===== src/rtl/esl_pkg.sv =====
// Shared types and constants for the ESL dot-product processing element:
// FSM states, maximal-length LFSR tap masks and the ones-counter width helper.
package esl_pkg;

    typedef enum logic [1:0] {
        IDLE,
        RUN,
        DONE
    } state_t;

    localparam int LFSR_MIN_WIDTH = 4;
    localparam int LFSR_MAX_WIDTH = 16;

    // Fibonacci feedback masks: bit (p-1) set for each tap position p.
    function automatic logic [15:0] lfsr_taps(input int width);
        case (width)
            4:       lfsr_taps = 16'h000C;
            5:       lfsr_taps = 16'h0014;
            6:       lfsr_taps = 16'h0030;
            7:       lfsr_taps = 16'h0060;
            8:       lfsr_taps = 16'h00B8;
            9:       lfsr_taps = 16'h0110;
            10:      lfsr_taps = 16'h0240;
            11:      lfsr_taps = 16'h0500;
            12:      lfsr_taps = 16'h0829;
            13:      lfsr_taps = 16'h100D;
            14:      lfsr_taps = 16'h2015;
            15:      lfsr_taps = 16'h6000;
            16:      lfsr_taps = 16'hD008;
            default: lfsr_taps = 16'h00B8;
        endcase
    endfunction

    function automatic int cnt_width(input int stream_len);
        return $clog2(stream_len + 1);
    endfunction

endpackage


===== src/rtl/esl_sng_lfsr.sv =====
// Stochastic number generator for one channel: an LFSR compared against a
// binary weight, producing a bit that is 1 with probability weight/2^BIN_LEN.
module esl_sng_lfsr
    import esl_pkg::*;
#(
    parameter int                 BIN_LEN = 8,
    parameter logic [BIN_LEN-1:0] SEED    = BIN_LEN'(1)
) (
    input  logic               clock,
    input  logic               reset,
    input  logic               load,
    input  logic               advance,
    input  logic [BIN_LEN-1:0] in_val,
    output logic               out_val
);

    localparam logic [15:0] TAPS = lfsr_taps(BIN_LEN);

    logic [BIN_LEN-1:0] lfsr;
    logic               feedback;

    assign feedback = ^(lfsr & TAPS[BIN_LEN-1:0]);

    always_ff @(posedge clock or negedge reset) begin
        if (!reset) begin
            lfsr <= '0;
        end else if (load) begin
            lfsr <= SEED;
        end else if (advance) begin
            lfsr <= {lfsr[BIN_LEN-2:0], feedback};
        end
    end

    // The LFSR never reaches zero once seeded, so a zero weight yields constant 0.
    assign out_val = (lfsr < in_val);

endmodule


===== src/rtl/esl_dot_product_pe.sv =====
// Multi-input ESL processing element: NUM_IN weighted products plus a chained
// init stream, combined by a counter-selected scaled sum over a fixed window.
module esl_dot_product_pe
    import esl_pkg::*;
#(
    parameter int BIN_LEN    = 8,
    parameter int NUM_IN     = 4,
    parameter int STREAM_LEN = 256
) (
    input  logic                                clock,
    input  logic                                reset,
    input  logic                                enable,
    input  logic                                start,
    input  logic                                clear,
    input  logic [NUM_IN*BIN_LEN-1:0]           weight_val,
    input  logic [NUM_IN-1:0]                   input_val_x,
    input  logic [NUM_IN-1:0]                   input_val_y,
    input  logic                                init_val_x,
    input  logic                                init_val_y,
    output logic                                output_val_x,
    output logic                                output_val_y,
    output logic                                stream_valid,
    output logic                                busy,
    output logic                                done,
    output logic [cnt_width(STREAM_LEN)-1:0]    count_x,
    output logic [cnt_width(STREAM_LEN)-1:0]    count_y
);

    localparam int CNT_W = cnt_width(STREAM_LEN);
    localparam int CYC_W = (STREAM_LEN > 1) ? $clog2(STREAM_LEN) : 1;
    localparam int SEL_W = (NUM_IN > 1) ? $clog2(NUM_IN) : 1;

    if (NUM_IN < 1 || (NUM_IN & (NUM_IN - 1)) != 0) begin : g_bad_num_in
        $error("esl_dot_product_pe: NUM_IN must be a power of two");
    end
    if (STREAM_LEN % (2 * NUM_IN) != 0) begin : g_bad_stream_len
        $error("esl_dot_product_pe: STREAM_LEN must be a multiple of 2*NUM_IN");
    end
    if (BIN_LEN < LFSR_MIN_WIDTH || BIN_LEN > LFSR_MAX_WIDTH) begin : g_bad_bin_len
        $error("esl_dot_product_pe: BIN_LEN must be within 4..16");
    end

    state_t                      state;
    logic [CYC_W-1:0]            cyc;
    logic [NUM_IN*BIN_LEN-1:0]   weight_q;
    logic [NUM_IN-1:0]           w_x;
    logic [NUM_IN-1:0]           p_x;
    logic [NUM_IN-1:0]           p_y;
    logic [SEL_W-1:0]            k;
    logic                        accept;
    logic                        sel_x;
    logic                        sel_y;

    assign accept       = (state == IDLE) && start && enable && !clear;
    assign stream_valid = busy && enable;

    for (genvar i = 0; i < NUM_IN; i++) begin : g_sng
        esl_sng_lfsr #(
            .BIN_LEN (BIN_LEN),
            .SEED    (BIN_LEN'(i + 1))
        ) u_sng (
            .clock   (clock),
            .reset   (reset),
            .load    (accept),
            .advance (stream_valid),
            .in_val  (weight_q[i*BIN_LEN +: BIN_LEN]),
            .out_val (w_x[i])
        );
    end

    // XNOR multiplies the numerators; the weight denominator is always 1.
    assign p_x = ~(w_x ^ input_val_x);
    assign p_y = input_val_y;

    if (NUM_IN == 1) begin : g_sel_single
        assign k = '0;
    end else begin : g_sel_multi
        assign k = cyc[SEL_W:1];
    end

    always_comb begin
        sel_x = 1'b0;
        sel_y = 1'b0;
        if (cyc[0]) begin
            sel_x = init_val_x;
            sel_y = init_val_y;
        end else begin
            sel_x = p_x[k];
            sel_y = p_y[k];
        end
        output_val_x = stream_valid && sel_x;
        output_val_y = stream_valid && sel_y;
    end

    // DONE lasts exactly one cycle regardless of enable; clear wins over everything.
    always_ff @(posedge clock or negedge reset) begin
        if (!reset) begin
            state    <= IDLE;
            cyc      <= '0;
            weight_q <= '0;
            count_x  <= '0;
            count_y  <= '0;
            busy     <= 1'b0;
            done     <= 1'b0;
        end else begin
            done <= 1'b0;
            if (clear) begin
                state <= IDLE;
                busy  <= 1'b0;
            end else begin
                case (state)
                    IDLE: begin
                        if (accept) begin
                            state    <= RUN;
                            busy     <= 1'b1;
                            cyc      <= '0;
                            weight_q <= weight_val;
                            count_x  <= '0;
                            count_y  <= '0;
                        end
                    end
                    RUN: begin
                        if (enable) begin
                            count_x <= count_x + CNT_W'(output_val_x);
                            count_y <= count_y + CNT_W'(output_val_y);
                            cyc     <= cyc + 1'b1;
                            if (cyc == CYC_W'(STREAM_LEN - 1)) begin
                                state <= DONE;
                                busy  <= 1'b0;
                                done  <= 1'b1;
                            end
                        end
                    end
                    DONE: begin
                        state <= IDLE;
                    end
                    default: begin
                        state <= IDLE;
                        busy  <= 1'b0;
                    end
                endcase
            end
        end
    end

endmodule


===== config.mk =====
export PLATFORM = asap7
export DESIGN_NAME = esl_dot_product_pe
export DESIGN_NICKNAME = d
export VERILOG_FILES = /design/src/rtl/esl_pkg.sv /design/src/rtl/esl_sng_lfsr.sv /design/src/rtl/esl_dot_product_pe.sv
export SDC_FILE = /design/constraint.sdc
export NUM_CORES = 1
export LEC_CHECK = 0
export ABC_AREA = 1
export BUFFER_PORTS_ARGS = -buffer_cell BUFx3_ASAP7_75t_R
export CORE_ASPECT_RATIO = 1.25
export CORE_MARGIN = 0.5
export CORE_UTILIZATION = 40
export CORNER = BC
export DETAILED_ROUTE_END_ITERATION = 10
export SLEW_MARGIN = 15
export SYNTH_ARGS = -nofsm -noshare
export SYNTH_HDL_FRONTEND = slang
export SYNTH_SLANG_ARGS = --single-unit

===== constraint.sdc =====
# times in ps, capacitances in fF
create_clock -name clock -period 272 [get_ports clock]
set_input_delay 13.6 -clock clock [delete_from_list [all_inputs] [get_ports clock]]
set_output_delay 13.6 -clock clock [all_outputs]
set_load 3 [all_outputs]

Word level (Yosys, flattened, before mapping) --
Index checks and enable logic that the tools add are counted.
Operators by class: add/subtract/negate cells 3, multipliers 0, div/mod/pow operators 0, order comparisons 5, equal/unequal tests 9, shift-type cells 0, mux-type cells 36, bitwise operators 3, reduce and logical (&&, ||, !) cells 18
Operator list (count):
- $mux 8 | 10
- $pmux 9 s2 | 2
- $lt 8x8->1 | 4
- $reduce_xor 8->1 | 4
- $mux 9 | 3
- $add 9x1->9 | 2
- $pmux 8 s2 | 1
- $mux 1 | 12
- $ne 3x3->1 const B | 3
- $add 8x1->8 const B | 1
- $eq 8x8->1 const B | 1
- $mux 2 | 4
- $reduce_and 4->1 | 2
- $logic_and 1x1->1 | 6
- $ne 2x2->1 const B | 3
- $reduce_and 3->1 | 2
- $bmux 1 s2 | 2
- $not 4->4 | 1
- $pmux 2 s2 | 1
- $reduce_bool 2->1 | 2
- $xor 4x4->4 | 1
- $lt 2x3->1 const B | 1
- $pmux 1 s3 | 1
- $eq 2x1->1 const B | 1
- other kinds (4) | 4
Word-level totals: flip-flop bits (word level) 94, latch bits 0, RAM bits 0, bits in read-only memories 0, bits of input ports 47, output and inout port bits 23, word-level logic and storage cells 85, memories kept 0

Longest topological paths before layout --
Gate-level depths: netlist of the first run.
depth after elaboration 10, mapped depth 16

By module --
A second synthesis of the first run with hierarchy kept.
Second synthesis, totals: cells, all modules 617, area, all modules 84.141 um^2
Modules (own cells, without submodules):
- esl_dot_product_pe | times used 1, cells an instance 359, area an instance 48.406 um^2
- esl_sng_lfsr (g_sng[1].u_sng) | times used 1, cells an instance 62, area an instance 9.010 um^2
- esl_sng_lfsr (g_sng[3].u_sng) | times used 1, cells an instance 61, area an instance 8.981 um^2
- esl_sng_lfsr (g_sng[0].u_sng) | times used 1, cells an instance 68, area an instance 8.894 um^2
- esl_sng_lfsr (g_sng[2].u_sng) | times used 1, cells an instance 67, area an instance 8.850 um^2

Worst setup path before layout of the first run --
No wires, ideal clock.
kind reg2reg, start point register weight_q[23], end point register count_x[6], library setup time 14.5 ps, arrival time 247.3 ps, required time 257.5 ps, path slack 10.2 ps, cell stages (with the launch flop) 16, cells stage by stage DFFASRHQNx1 > XOR2x1 > NOR2x1 > AOI21x1 > OAI21x1 > INVx1 > NAND2x1 > AOI21x1 > NAND2x1 > NAND2x1 > AOI21x1 > NAND3x2 > INVx3 > NAND2x2 > AND2x4 > AND2x4
On the way: longest elaborated chain between the ends 10
Ends and longest elaborated chain:
- start, declared | RTL line esl_dot_product_pe.sv:45 | logic [NUM_IN*BIN_LEN-1:0] weight_q;
- start signal, assigned | RTL line esl_dot_product_pe.sv:117 | weight_q <= weight_val;
- $lt 8x8->1 | RTL line esl_sng_lfsr.sv:35 | assign out_val = (lfsr < in_val);
- $xor 4x4->4 | RTL line esl_dot_product_pe.sv:72 | assign p_x = ~(w_x ^ input_val_x);
- $not 4->4 | RTL line esl_dot_product_pe.sv:72
- $bmux 1 s2 | RTL line esl_dot_product_pe.sv:88 | sel_x = p_x[k];
- $mux 1 (not written as such) | RTL line esl_dot_product_pe.sv:88
- $mux 1 | RTL line esl_dot_product_pe.sv:84 | if (cyc[0]) begin
- $logic_and 1x1->1 | RTL line esl_dot_product_pe.sv:91 | output_val_x = stream_valid && sel_x;
- named net output_val_x | RTL line esl_dot_product_pe.sv:20 | output logic output_val_x,
- $add 9x1->9 | RTL line esl_dot_product_pe.sv:124 | count_x <= count_x + CNT_W'(output_val_x);
- $mux 9 | RTL line esl_dot_product_pe.sv:123 | if (enable) begin
- $pmux 9 s2 | RTL line esl_dot_product_pe.sv:111 | case (state)
- end signal, assigned | RTL line esl_dot_product_pe.sv:124
- end, declared | RTL line esl_dot_product_pe.sv:25 | output logic [cnt_width(STREAM_LEN)-1:0] count_x,
The timed path passes the listed nets, and every way through them passes these cells. The select of a mux whose other input is x is not followed. A chain may end at the register's enable or synchronous reset.

Final worst setup path of the first run --
start point register weight_q[6], end point output port output_val_x
On the way: longest elaborated chain between the ends 7
Ends and longest elaborated chain (RTL line):
- $lt 8x8->1 | esl_sng_lfsr.sv:35
- $xor 4x4->4 | esl_dot_product_pe.sv:72
- $not 4->4 | esl_dot_product_pe.sv:72
- $bmux 1 s2 | esl_dot_product_pe.sv:88
- $mux 1 (not written as such) | esl_dot_product_pe.sv:88
- $mux 1 | esl_dot_product_pe.sv:84
- $logic_and 1x1->1 | esl_dot_product_pe.sv:91
- end, declared | esl_dot_product_pe.sv:20
No other way between the ends. The select of a mux whose other input is x is not followed.

==> impl_metrics.env, run 1 <==
export IMPL_path_clk_slew_ps=19
export IMPL_multiInputGateArea_um2=37.6
export IMPL_cp_slowest_cell="DFFASRHQNx1"
export IMPL_async_reset_ff_share_pct=100
export IMPL_reg2reg_from="weight_q[23]$_DFFE_PN0P_"
export IMPL_cp_arrival_ps=255
export IMPL_cp_top_family="flip-flops"
export IMPL_r2r_end="count_x[6]$_DFFE_PN0P_"
export IMPL_area_delta_synth_final_pct=30.3
export IMPL_grt_overflow=0
export IMPL_syn_cell_area_um2=78.4
export IMPL_fp_dieW_um=13.5
export IMPL_tightestPinTransition_ps=146
export IMPL_synth_seq_cells=94
export IMPL_io_buffers=69
export IMPL_crit_cells=12
export IMPL_grt_max_degree=67
export IMPL_post_place_ws_ps=10.6
export IMPL_cp_startpoint="weight_q[6]$_DFFE_PN0P_"
export IMPL_stdcell_count=944
export IMPL_wl_m3_um=772
export IMPL_outcome="completed"
export IMPL_fill_cells=1033
export IMPL_clk_path_buf_depth=2
export IMPL_start_util_pct=40.8
export IMPL_drv_cap=0
export IMPL_vias_per_cell=5.82
export IMPL_core_um2=192
export IMPL_drt_total_wl_um=1440
export IMPL_ff_latch_area_um2=35.6
export IMPL_reg2regPathDepth=17
export IMPL_path_cells="XOR2x1 > NOR2x1 > NAND2x1 > OAI21x1 > INVx1 > NAND2x1 > AOI21x1 > NAND2x1 > NAND2x1 > AOI21x1 > BUFx3 > BUFx3"
export IMPL_path_common_cell="NAND2x1"
export IMPL_grt_pass1_wl_um=2480
export IMPL_insertion_delay_ps=49
export IMPL_worstHoldPathType="in -> reg"
export IMPL_startpoint_type="flip-flop"
export IMPL_synthTopCellsByArea="DFFASRHQNx1 (45%), NOR2x1 (7.3%), NAND2x1 (6.4%)"
export IMPL_hold_start="start"
export IMPL_skew_ps=3.36
export IMPL_ff2ff_setup_slack_ps=4
export IMPL_routabilityCongestion=0.525
export IMPL_synth_ff_type="DFFASRHQNx1"
export IMPL_rsz0062_at_grt="yes"
export IMPL_setup_ws_ps=3.54
export IMPL_post_synth_top_area_cell="DFFASRHQNx1"
export IMPL_dpl_cell_count=819
export IMPL_first_pass_iters=4
export IMPL_drc=0
export IMPL_die_h_um=16.7
export IMPL_cp_endpoint="output_val_x"
export IMPL_period_share_pct=98.7
export IMPL_routed_wl_m4_um=91
export IMPL_required_ps=258
export IMPL_avgSynthCellArea_um2=0.144
export IMPL_m2_length_um=538
export IMPL_cts_tree="built"
export IMPL_insertedDiodeCount=0
export IMPL_p_leak_nw=52.4
export IMPL_power_density_nw_per_um2=14800
export IMPL_hold_viol=0
export IMPL_relSlewSlack_pct=54.5
export IMPL_io_pins=70
export IMPL_drive_above_1_share_pct=34.1
export IMPL_slowest_delay_ps=55
export IMPL_drtAntennaViolNets=0
export IMPL_htree_levels=3
export IMPL_ys_seq_area_share_pct=45.4
export IMPL_slew_viol_final=0
export IMPL_synth_distinct_cells=34
export IMPL_final_setup_viol_count=0
export IMPL_cts_root_buf="BUFx4"
export IMPL_fin_setup_tns_ps=0
export IMPL_wl_per_cell_um=1.53
export IMPL_track_usage_pct=8.42
export IMPL_crit_path_end_kind="primary output"
export IMPL_final_nets=874
export IMPL_clkSinkCount=94
export IMPL_numCtsBuffers=9
export IMPL_std_cell_rows=57
export IMPL_hpwl_um=1010
export IMPL_fmax_mhz=3720
export IMPL_period_minus_slack_ps=268
export IMPL_criticalPathCategory="reg -> out"
export IMPL_num_vias=5497
export IMPL_critical_path_buf_inv_count=3
export IMPL_synth_top_area_share_pct=45.4
export IMPL_grt_pass1_vias=5713
export IMPL_yosys_warnings=1
export IMPL_worstPathMaxFanout=3
export IMPL_dieArea_um2=225
export IMPL_drt_iter0_markers=91
export IMPL_synthesis_instances=544
export IMPL_max_vdd_ir_drop_uv=3690
synthesized netlist by cell type, types with 2 or more instances:
| master | count |
|---|---|
| NOR2x1 | 65 |
| OAI21x1 | 21 |
| AOI21x1 | 20 |
| NAND2x1 | 57 |
| XOR2x1 | 11 |
| XNOR2x2 | 5 |
| INVx2 | 7 |
| AND3x1 | 24 |
| AO22x1 | 28 |
| AOI22x1 | 5 |
| INVx1 | 79 |
| OR2x2 | 2 |
| NOR2x2 | 8 |
| NAND3x1 | 2 |
| XOR2x2 | 20 |
| NAND2x2 | 2 |
| DFFASRHQNx1 | 94 |
| AND2x4 | 5 |
| AO21x1 | 43 |
| AND2x2 | 11 |
| BUFx2 | 16 |
| OA21x2 | 6 |
| NOR3x1 | 2 |
area by class of cell:
type | count | area share (%)
Tap cell | 114 | 3.25
Timing Repair Buffer | 196 | 15.5
Sequential cell | 94 | 34.9
Clock buffer | 14 | 1.71
Multi-Input combinational cell | 345 | 36.8
Inverter | 87 | 3.87
Tie cell | 94 | 4.02
tightest hold or removal path, cell delays in order:
cell and delay [ps]:
BUFx3 9, AND2x2 17, AND3x1 14, AO21x1 12
report_power, final:
part / internal (mW) / total [mW] / switching (mW)
registers: 0.479 / 0.568 / 0.0882
logic: 0.328 / 0.623 / 0.295
clock network: 0.158 / 0.323 / 0.165
total: 0.965 / 1.51 / 0.548
routing by layer:
| metal | GRT usage, % | share of wire, % | up-vias |
|---|---|---|---|
| M3 | 18.1 | 53 | 208 |
| M1 | - | - | 2175 |
| M7 | 0 | 0 | - |
| M5 | 2.75 | 2.9 | 2 |
| M4 | 2.17 | 6.3 | 59 |
| M6 | 0 | 0 | 0 |
| M2 | 18.0 | 37 | 3053 |
layout by cell type (no fill, tap or decap), drive strengths merged, types with 2 or more instances in the layout:
master / instances
OAI21: 21
INV: 87
NOR3: 2
AO22: 28
NOR2: 73
AND3: 26
XOR2: 31
AO21: 43
AOI22: 5
NAND3: 3
OR2: 2
DFFASRHQN: 94
NAND2: 59
TIEHI: 94
OA21: 6
AND2: 16
XNOR2: 6
BUF: 210
AOI21: 20
state kept, by name, indices dropped and copies added (netlist names):
signal / flops
g_sng.u_sng.lfsr: 32
done: 1
count_x: 9
busy: 1
cyc: 8
state: 2
count_y: 9
weight_q: 32
stage by stage:
step	total power [mW]	cell area (µm²)	utilization (%)	hold WS (ps)
after global routing	1.57	102	53.2	2.12
after detailed placement	1.13	92.0	47.9	27.7
after global placement	1.12	92.0	47.9	27.5
after floorplan	1.03	82.5	-	-3.30
final	1.51	102	53.2	4.47
after CTS	1.52	102	52.9	1.40
timing repair:
item	in CTS	in global routing
hold buffers	96	0
hold endpoints to repair	91	0
gates resized for setup	1	1
pin swaps	5	2
setup buffers	9	6
endpoints found under the setup margin	1	8
cloned	0	0
logic make-up after synthesis:
kind of cell              count (synthesis)  share of synthesized area, %
and+or+nand+nor                         183                          22.4
AOI/OAI and AO/OA                       125                          17.7
buffers and inverters                   104                          6.66
DFF                                      94                          45.4
xor gates and xnor gates                 37                          7.79
other                                     1                        0.0558
worst min path at each step:
stage                                     endpoint  slack, ps  cells after the start
final                     weight_q[14]$_DFFE_PN0P_          4                      4
after global routing      weight_q[14]$_DFFE_PN0P_          2                      4
after global placement    weight_q[30]$_DFFE_PN0P_         27                      2
after CTS                 weight_q[14]$_DFFE_PN0P_          1                      4
after floorplan                   busy$_DFFE_PN0P_         -3                      0
after detailed placement   weight_q[0]$_DFFE_PN0P_         28                      2
Power figures use the tool's default switching activity.
==> run 2, diff against run 1 <==
- ABC_CLOCK_PERIOD_IN_PS: default -> 272
- CORE_ASPECT_RATIO: 1.25 -> 0.9
==> run 2 against run 1 <==
Die area about the same. The run now ends with setup timing unresolved. Global-route usage shrank 0.16 points. Register-to-register slack got worse by 8 ps. Total power decreased by 2.3%. First-iteration DRC count grew 16%. Via count grew 1.4%. Utilization decreased by 0.86 points. Combinational power grew 1%. Maximum frequency is 2.5% lower.
==> impl_metrics.env, run 2 (synthesis gave the netlist of run 1 again) <==
export IMPL_outcome="complete, but fails checks"
export IMPL_path_clk_slew_ps=20
export IMPL_switching_share_pct=37.4
export IMPL_drv_cap=0
export IMPL_dpl_cell_count=805
export IMPL_power_density_nw_per_um2=14500
export IMPL_setup_ws_ps=-3.24
export IMPL_fp_dieW_um=15.8
export IMPL_period_share_pct=101
export IMPL_track_usage_pct=8.26
export IMPL_drt_iter0_markers=106
export IMPL_io_buffers=69
export IMPL_reg2reg_from="weight_q[7]$_DFFE_PN0P_"
export IMPL_drive_above_1_share_pct=34.3
export IMPL_wl_per_cell_um=1.56
export IMPL_slew_viol_final=0
export IMPL_htree_levels=3
export IMPL_insertion_delay_ps=48
export IMPL_criticalPathCategory="reg -> reg"
export IMPL_first_pass_iters=2
export IMPL_ff2ff_setup_slack_ps=-3
export IMPL_insertedDiodeCount=0
export IMPL_hold_path_depth=4
export IMPL_reg2regPathDepth=17
export IMPL_clockPowerShare_pct=18.7
export IMPL_worstPathMaxFanout=4
export IMPL_grt_pass1_vias=5459
export IMPL_drtAntennaViolNets=0
export IMPL_core_um2=194
export IMPL_top_regs="g_sng.u_sng.lfsr x32, weight_q x32"
export IMPL_final_setup_viol_count=2
export IMPL_post_place_ws_ps=9.92
export IMPL_max_vdd_ir_drop_uv=3670
export IMPL_r2r_end="count_x[6]$_DFFE_PN0P_"
export IMPL_drc=0
export IMPL_relSlewSlack_pct=64.6
export IMPL_p_leak_nw=52.2
export IMPL_crit_path_end_kind="flip-flop"
export IMPL_grt_max_degree=67
export IMPL_min_to="weight_q[13]$_DFFE_PN0P_"
export IMPL_grt_pass1_wl_um=2420
export IMPL_cts_tree="built"
export IMPL_die_h_um=14.3
export IMPL_drt_total_wl_um=1450
export IMPL_power_frac_comb_pct=42.7
export IMPL_dieArea_um2=225
export IMPL_io_pins=70
export IMPL_power_frac_seq_pct=38.5
export IMPL_hpwl_um=1020
export IMPL_numCtsBuffers=9
export IMPL_layout_commonest_cell="BUFx2"
export IMPL_area_delta_synth_final_pct=29.8
export IMPL_tightestPinTransition_ps=113
export IMPL_final_nets=877
export IMPL_clk_path_buf_depth=2
export IMPL_hold_slack_ps=4.10
export IMPL_required_ps=307
export IMPL_layout_common_cells="BUFx2 (100), BUFx3 (97), DFFASRHQNx1 (94), TIEHIx1 (94), INVx1 (78)"
export IMPL_stdcell_count=931
export IMPL_p_switching_uw=552
export IMPL_fmax_mhz=3630
export IMPL_grt_overflow=0
export IMPL_period_minus_slack_ps=275
export IMPL_skew_ps=3.26
export IMPL_hold_viol=0
export IMPL_num_vias=5576
export IMPL_vias_per_cell=5.99
export IMPL_routabilityCongestion=0.540
export IMPL_start_util_pct=40.4
export IMPL_hold_start="start"
export IMPL_worstHoldPathType="in -> reg"
export IMPL_startpoint_type="flip-flop"
export IMPL_violations="setup timing"
export IMPL_cts_root_buf="BUFx4"
export IMPL_clkSinkCount=94
export IMPL_power_total_mw=1.48
export IMPL_rsz0062_at_grt="yes"
export IMPL_cp_arrival_ps=310
export IMPL_p_int_uw=926
export IMPL_std_cell_rows=49
==> run 2: routing by layer <==
layer | global-route usage, % | vias to the layer above | routed length [µm]
M1 | - | 2179 | -
M2 | 20.4 | 3112 | 611
M3 | 15.8 | 242 | 700
M4 | 1.73 | 43 | 97
M5 | 2.64 | 0 | 43
M6 | 0 | 0 | 0
M7 | 0 | - | 0
==> run 2: final cells by class <==
class | count | area, µm²
Fill cell | 1038 | 92.5
Timing Repair Buffer | 199 | 16.3
Clock inverter | 1 | 0.0875
Clock buffer | 13 | 1.31
Multi-Input combinational cell | 345 | 37.6
Tap cell | 98 | 2.86
Sequential cell | 94 | 35.6
Tie cell | 94 | 4.11
Inverter | 87 | 3.95
==> run 2: power by group through the flow <==
stage               registers (mW)  clock network, mW  logic [mW]
floorplan                    0.573                  0       0.457
global placement             0.582                  0       0.548
detailed placement           0.583                  0       0.551
CTS                          0.571              0.283       0.623
global route                 0.576              0.298       0.663
finish                       0.570              0.277       0.631
==> run 2: worst max-delay path by stage <==
| stage | startpoint | to | slack [ps] | cells past startpoint |
|---|---|---|---|---|
| floorplan | weight_q[23]$_DFFE_PN0P_ | count_x[6]$_DFFE_PN0P_ | 10 | 15 |
| global placement | weight_q[5]$_DFFE_PN0P_ | count_x[6]$_DFFE_PN0P_ | 14 | 15 |
| detailed placement | weight_q[23]$_DFFE_PN0P_ | count_x[6]$_DFFE_PN0P_ | 10 | 15 |
| CTS | weight_q[19]$_DFFE_PN0P_ | output_val_x | -2 | 12 |
| global route | weight_q[7]$_DFFE_PN0P_ | count_x[6]$_DFFE_PN0P_ | -14 | 17 |
| finish | weight_q[7]$_DFFE_PN0P_ | count_x[6]$_DFFE_PN0P_ | -3 | 17 |
==> run 2: timing repair <==
action,4_1_cts,5_1_grt
resized for setup,2,3
endpoints found under the hold margin,86,0
gates cloned,0,0
setup buffers,8,7
pin swaps,3,4
hold buffers,97,0
setup endpoints to repair,1,8
==> run 2: through the flow <==
stage,TNS [ps],area (µm²),utilization (%)
after floorplan,0,82.5,-
after global placement,0,91.8,47.2
after detailed placement,0,91.8,47.2
after CTS,-6.17,101,52.0
after global routing,-71.8,102,52.4
final,-6.27,102,52.4
==> run 2: worst max-delay path: stages (launching register included) <==
cell and delay [ps]:
DFFASRHQNx1 55, BUFx3 20, NOR2x1 9, OAI21x1 9, AOI21x1 12, OAI21x1 12, INVx1 9, NAND2x1 8
AOI21x1 9, NAND2x1 8, NAND2x1 12, AOI21x1 11, BUFx6f 15, NAND3x2 19, INVx3 12, NAND2x2 11
AND2x4 14, AND2x4 13
==> run 3, diff against run 2 <==
==> constraint.sdc (replaced) <==
# times in ps, capacitances in fF
create_clock -name clock -period 272 [get_ports clock]
set_input_delay 27.2 -clock clock [delete_from_list [all_inputs] [get_ports clock]]
set_output_delay 27.2 -clock clock [all_outputs]
set_load 3 [all_outputs]
==> run 3 against run 2 <==
The run ends with hold timing, setup timing unresolved. Worst hold slack lost 5.7 ps. Non-clock buffer count shrank 36. Sequential power is essentially flat. Die area is the same. Via count shrank 4.4%. Count of clock-buffer cells in the layout grew 1. Critical endpoint is now output_val_x. First-iteration DRC count shrank 31%. Clock power grew 13%. Utilization shrank 1.2 points. Maximum frequency shrank 3.8%.
==> impl_metrics.env, run 3 (synthesis gave the netlist of run 1 again) <==
export IMPL_outcome="complete, but fails checks"
export IMPL_violations="hold timing, setup timing"
export IMPL_insertion_delay_ps=49
export IMPL_multiInputGateArea_um2=37.6
export IMPL_max_vdd_ir_drop_uv=4990
export IMPL_drv_cap=0
export IMPL_vias_per_cell=5.94
export IMPL_p_leak_nw=51.3
export IMPL_grt_pass1_vias=5340
export IMPL_final_util_pct=51.2
export IMPL_hold_slack_ps=-1.57
export IMPL_io_pins=70
export IMPL_num_vias=5331
export IMPL_rsz0062_at_grt="yes"
export IMPL_cp_top_family="flip-flops"
export IMPL_worstHoldPathType="in -> async"
export IMPL_critical_path_buf_inv_count=3
export IMPL_drtAntennaViolNets=0
export IMPL_relSlewSlack_pct=64.6
export IMPL_fp_dieW_um=15.8
export IMPL_r2r_end="count_x[8]$_DFFE_PN0P_"
export IMPL_drc=0
export IMPL_htree_levels=3
export IMPL_path_common_cell="NAND2x1"
export IMPL_hold_viol=2
export IMPL_skew_ps=3.18
export IMPL_reg2regPathDepth=15
export IMPL_placed_area_um2=91.7
export IMPL_fmax_mhz=3490
export IMPL_tightestPinTransition_ps=113
export IMPL_drt_iter0_markers=73
export IMPL_crit_path_end_kind="primary output"
export IMPL_insertedDiodeCount=0
export IMPL_final_nets=841
export IMPL_startpoint_type="flip-flop"
export IMPL_first_pass_iters=4
export IMPL_slew_viol_final=0
export IMPL_power_density_nw_per_um2=14800
export IMPL_grt_max_degree=67
export IMPL_cp_slowest_cell="DFFASRHQNx1"
export IMPL_top_regs="g_sng.u_sng.lfsr x32, weight_q x32"
export IMPL_io_buffers=69
export IMPL_std_cell_rows=49
export IMPL_die_h_um=14.3
export IMPL_crit_cells=12
export IMPL_area_delta_synth_final_pct=26.8
export IMPL_track_usage_pct=8.10
export IMPL_cp_endpoint="output_val_x"
export IMPL_cts_tree="built"
export IMPL_cp_startpoint="weight_q[6]$_DFFE_PN0P_"
export IMPL_drive_above_1_share_pct=31.5
export IMPL_ff_latch_area_um2=35.6
export IMPL_core_um2=194
export IMPL_slowest_delay_ps=56
export IMPL_required_ps=245
export IMPL_fin_area_um2=99.4
export IMPL_post_place_ws_ps=7.81
export IMPL_period_minus_slack_ps=286
export IMPL_grt_overflow=0
export IMPL_drt_total_wl_um=1440
export IMPL_clkSinkCount=94
export IMPL_cp_arrival_ps=259
export IMPL_path_cells="XOR2x1 > NOR2x1 > NAND2x1 > OAI21x1 > INVx1 > NAND2x1 > AOI21x1 > NAND2x1 > NAND2x1 > AOI21x1 > BUFx3 > BUFx6f"
export IMPL_period_share_pct=105
export IMPL_worstPathMaxFanout=3
export IMPL_dieArea_um2=225
export IMPL_fill_cells=1032
export IMPL_routabilityCongestion=0.540
export IMPL_layout_commonest_cell="BUFx3"
export IMPL_final_setup_viol_count=3
export IMPL_wl_per_cell_um=1.60
export IMPL_layout_common_cells="BUFx3 (101), DFFASRHQNx1 (94), TIEHIx1 (94), INVx1 (78), NOR2x1 (65)"
export IMPL_power_total_mw=1.47
export IMPL_start_util_pct=40.4
export IMPL_numCtsBuffers=9
export IMPL_ff2ff_setup_slack_ps=-1
export IMPL_clk_path_buf_depth=2
export IMPL_path_clk_slew_ps=20
export IMPL_criticalPathCategory="reg -> out"
export IMPL_grt_pass1_wl_um=2370
export IMPL_cts_root_buf="BUFx4"
export IMPL_hpwl_um=1010
export IMPL_reg2reg_from="weight_q[5]$_DFFE_PN0P_"
export IMPL_setup_ws_ps=-14.2
run 3: layer usage:
metal	vias up	routed length, µm	part of all wire, %	global-route usage (%)
M3	175	723	50	16.2
M5	0	33	2.3	2.15
M1	2112	-	-	-
M2	3006	597	42	19.1
M4	38	85	5.9	2.19
M7	-	0	0	0
M6	0	0	0	0
run 3: what timing repair did:
item                                    4_1_cts  5_1_grt
gates resized for setup                       2        2
hold buffers                                 59        0
pin swaps                                     4        5
endpoints found under the setup margin        1        6
setup buffers                                12        6
hold endpoints to repair                     69        0
run 3: report_power, final:
part	total [mW]	leakage (nW)	internal [mW]	switching, mW
Combinational	0.586	39.9	0.301	0.285
Clock	0.312	1.33	0.139	0.173
Sequential	0.572	10.1	0.479	0.0928
run 3: layout make-up:
class                   count  area share [%]
repair buffers            163            13.7
clock buffers              14            1.55
inverters                  87            3.97
multi-input cells         345            37.8
flip-flops and latches     94            35.8
well taps                  98            2.87
clock inverters             2           0.176
tie cells                  94            4.14
run 3: worst min-delay path by stage:
stage,startpoint,end,slack [ps],cells after the start
finish,reset,weight_q[3]$_DFFE_PN0P_,-2,2
global route,weight_val[24],weight_q[24]$_DFFE_PN0P_,0.2,3
CTS,reset,weight_q[3]$_DFFE_PN0P_,0.1,2
detailed placement,g_sng[2].u_sng.lfsr[1]$_DFFE_PN0P_,g_sng[2].u_sng.lfsr[1]$_DFFE_PN0P_,40,1
global placement,count_x[5]$_DFFE_PN0P_,count_x[5]$_DFFE_PN0P_,39,1
floorplan,reset,busy$_DFFE_PN0P_,10,0
run 3: worst reg2reg max path, stage by stage (launching register included):
cell         delay, ps
DFFASRHQNx1         57
XOR2x2              33
NOR2x1               8
NAND2x1             10
OAI21x1             11
INVx1               10
NAND2x1              8
AOI21x1              9
NAND2x1              8
NAND2x1             11
AOI21x1             10
BUFx3               18
NAND3x2             16
NOR3x1              23
AND2x2              21
NOR2x2               7
run 3: through the flow:
step / cells / hold WS, ps / setup TNS [ps]
global route: 897 / 0.177 / -58.6
detailed placement: 804 / 39.8 / 0
CTS: 891 / 0.116 / -14.1
global placement: 804 / 39.3 / 0
floorplan: 637 / 10.3 / 0
finish: 897 / -1.57 / -16.5
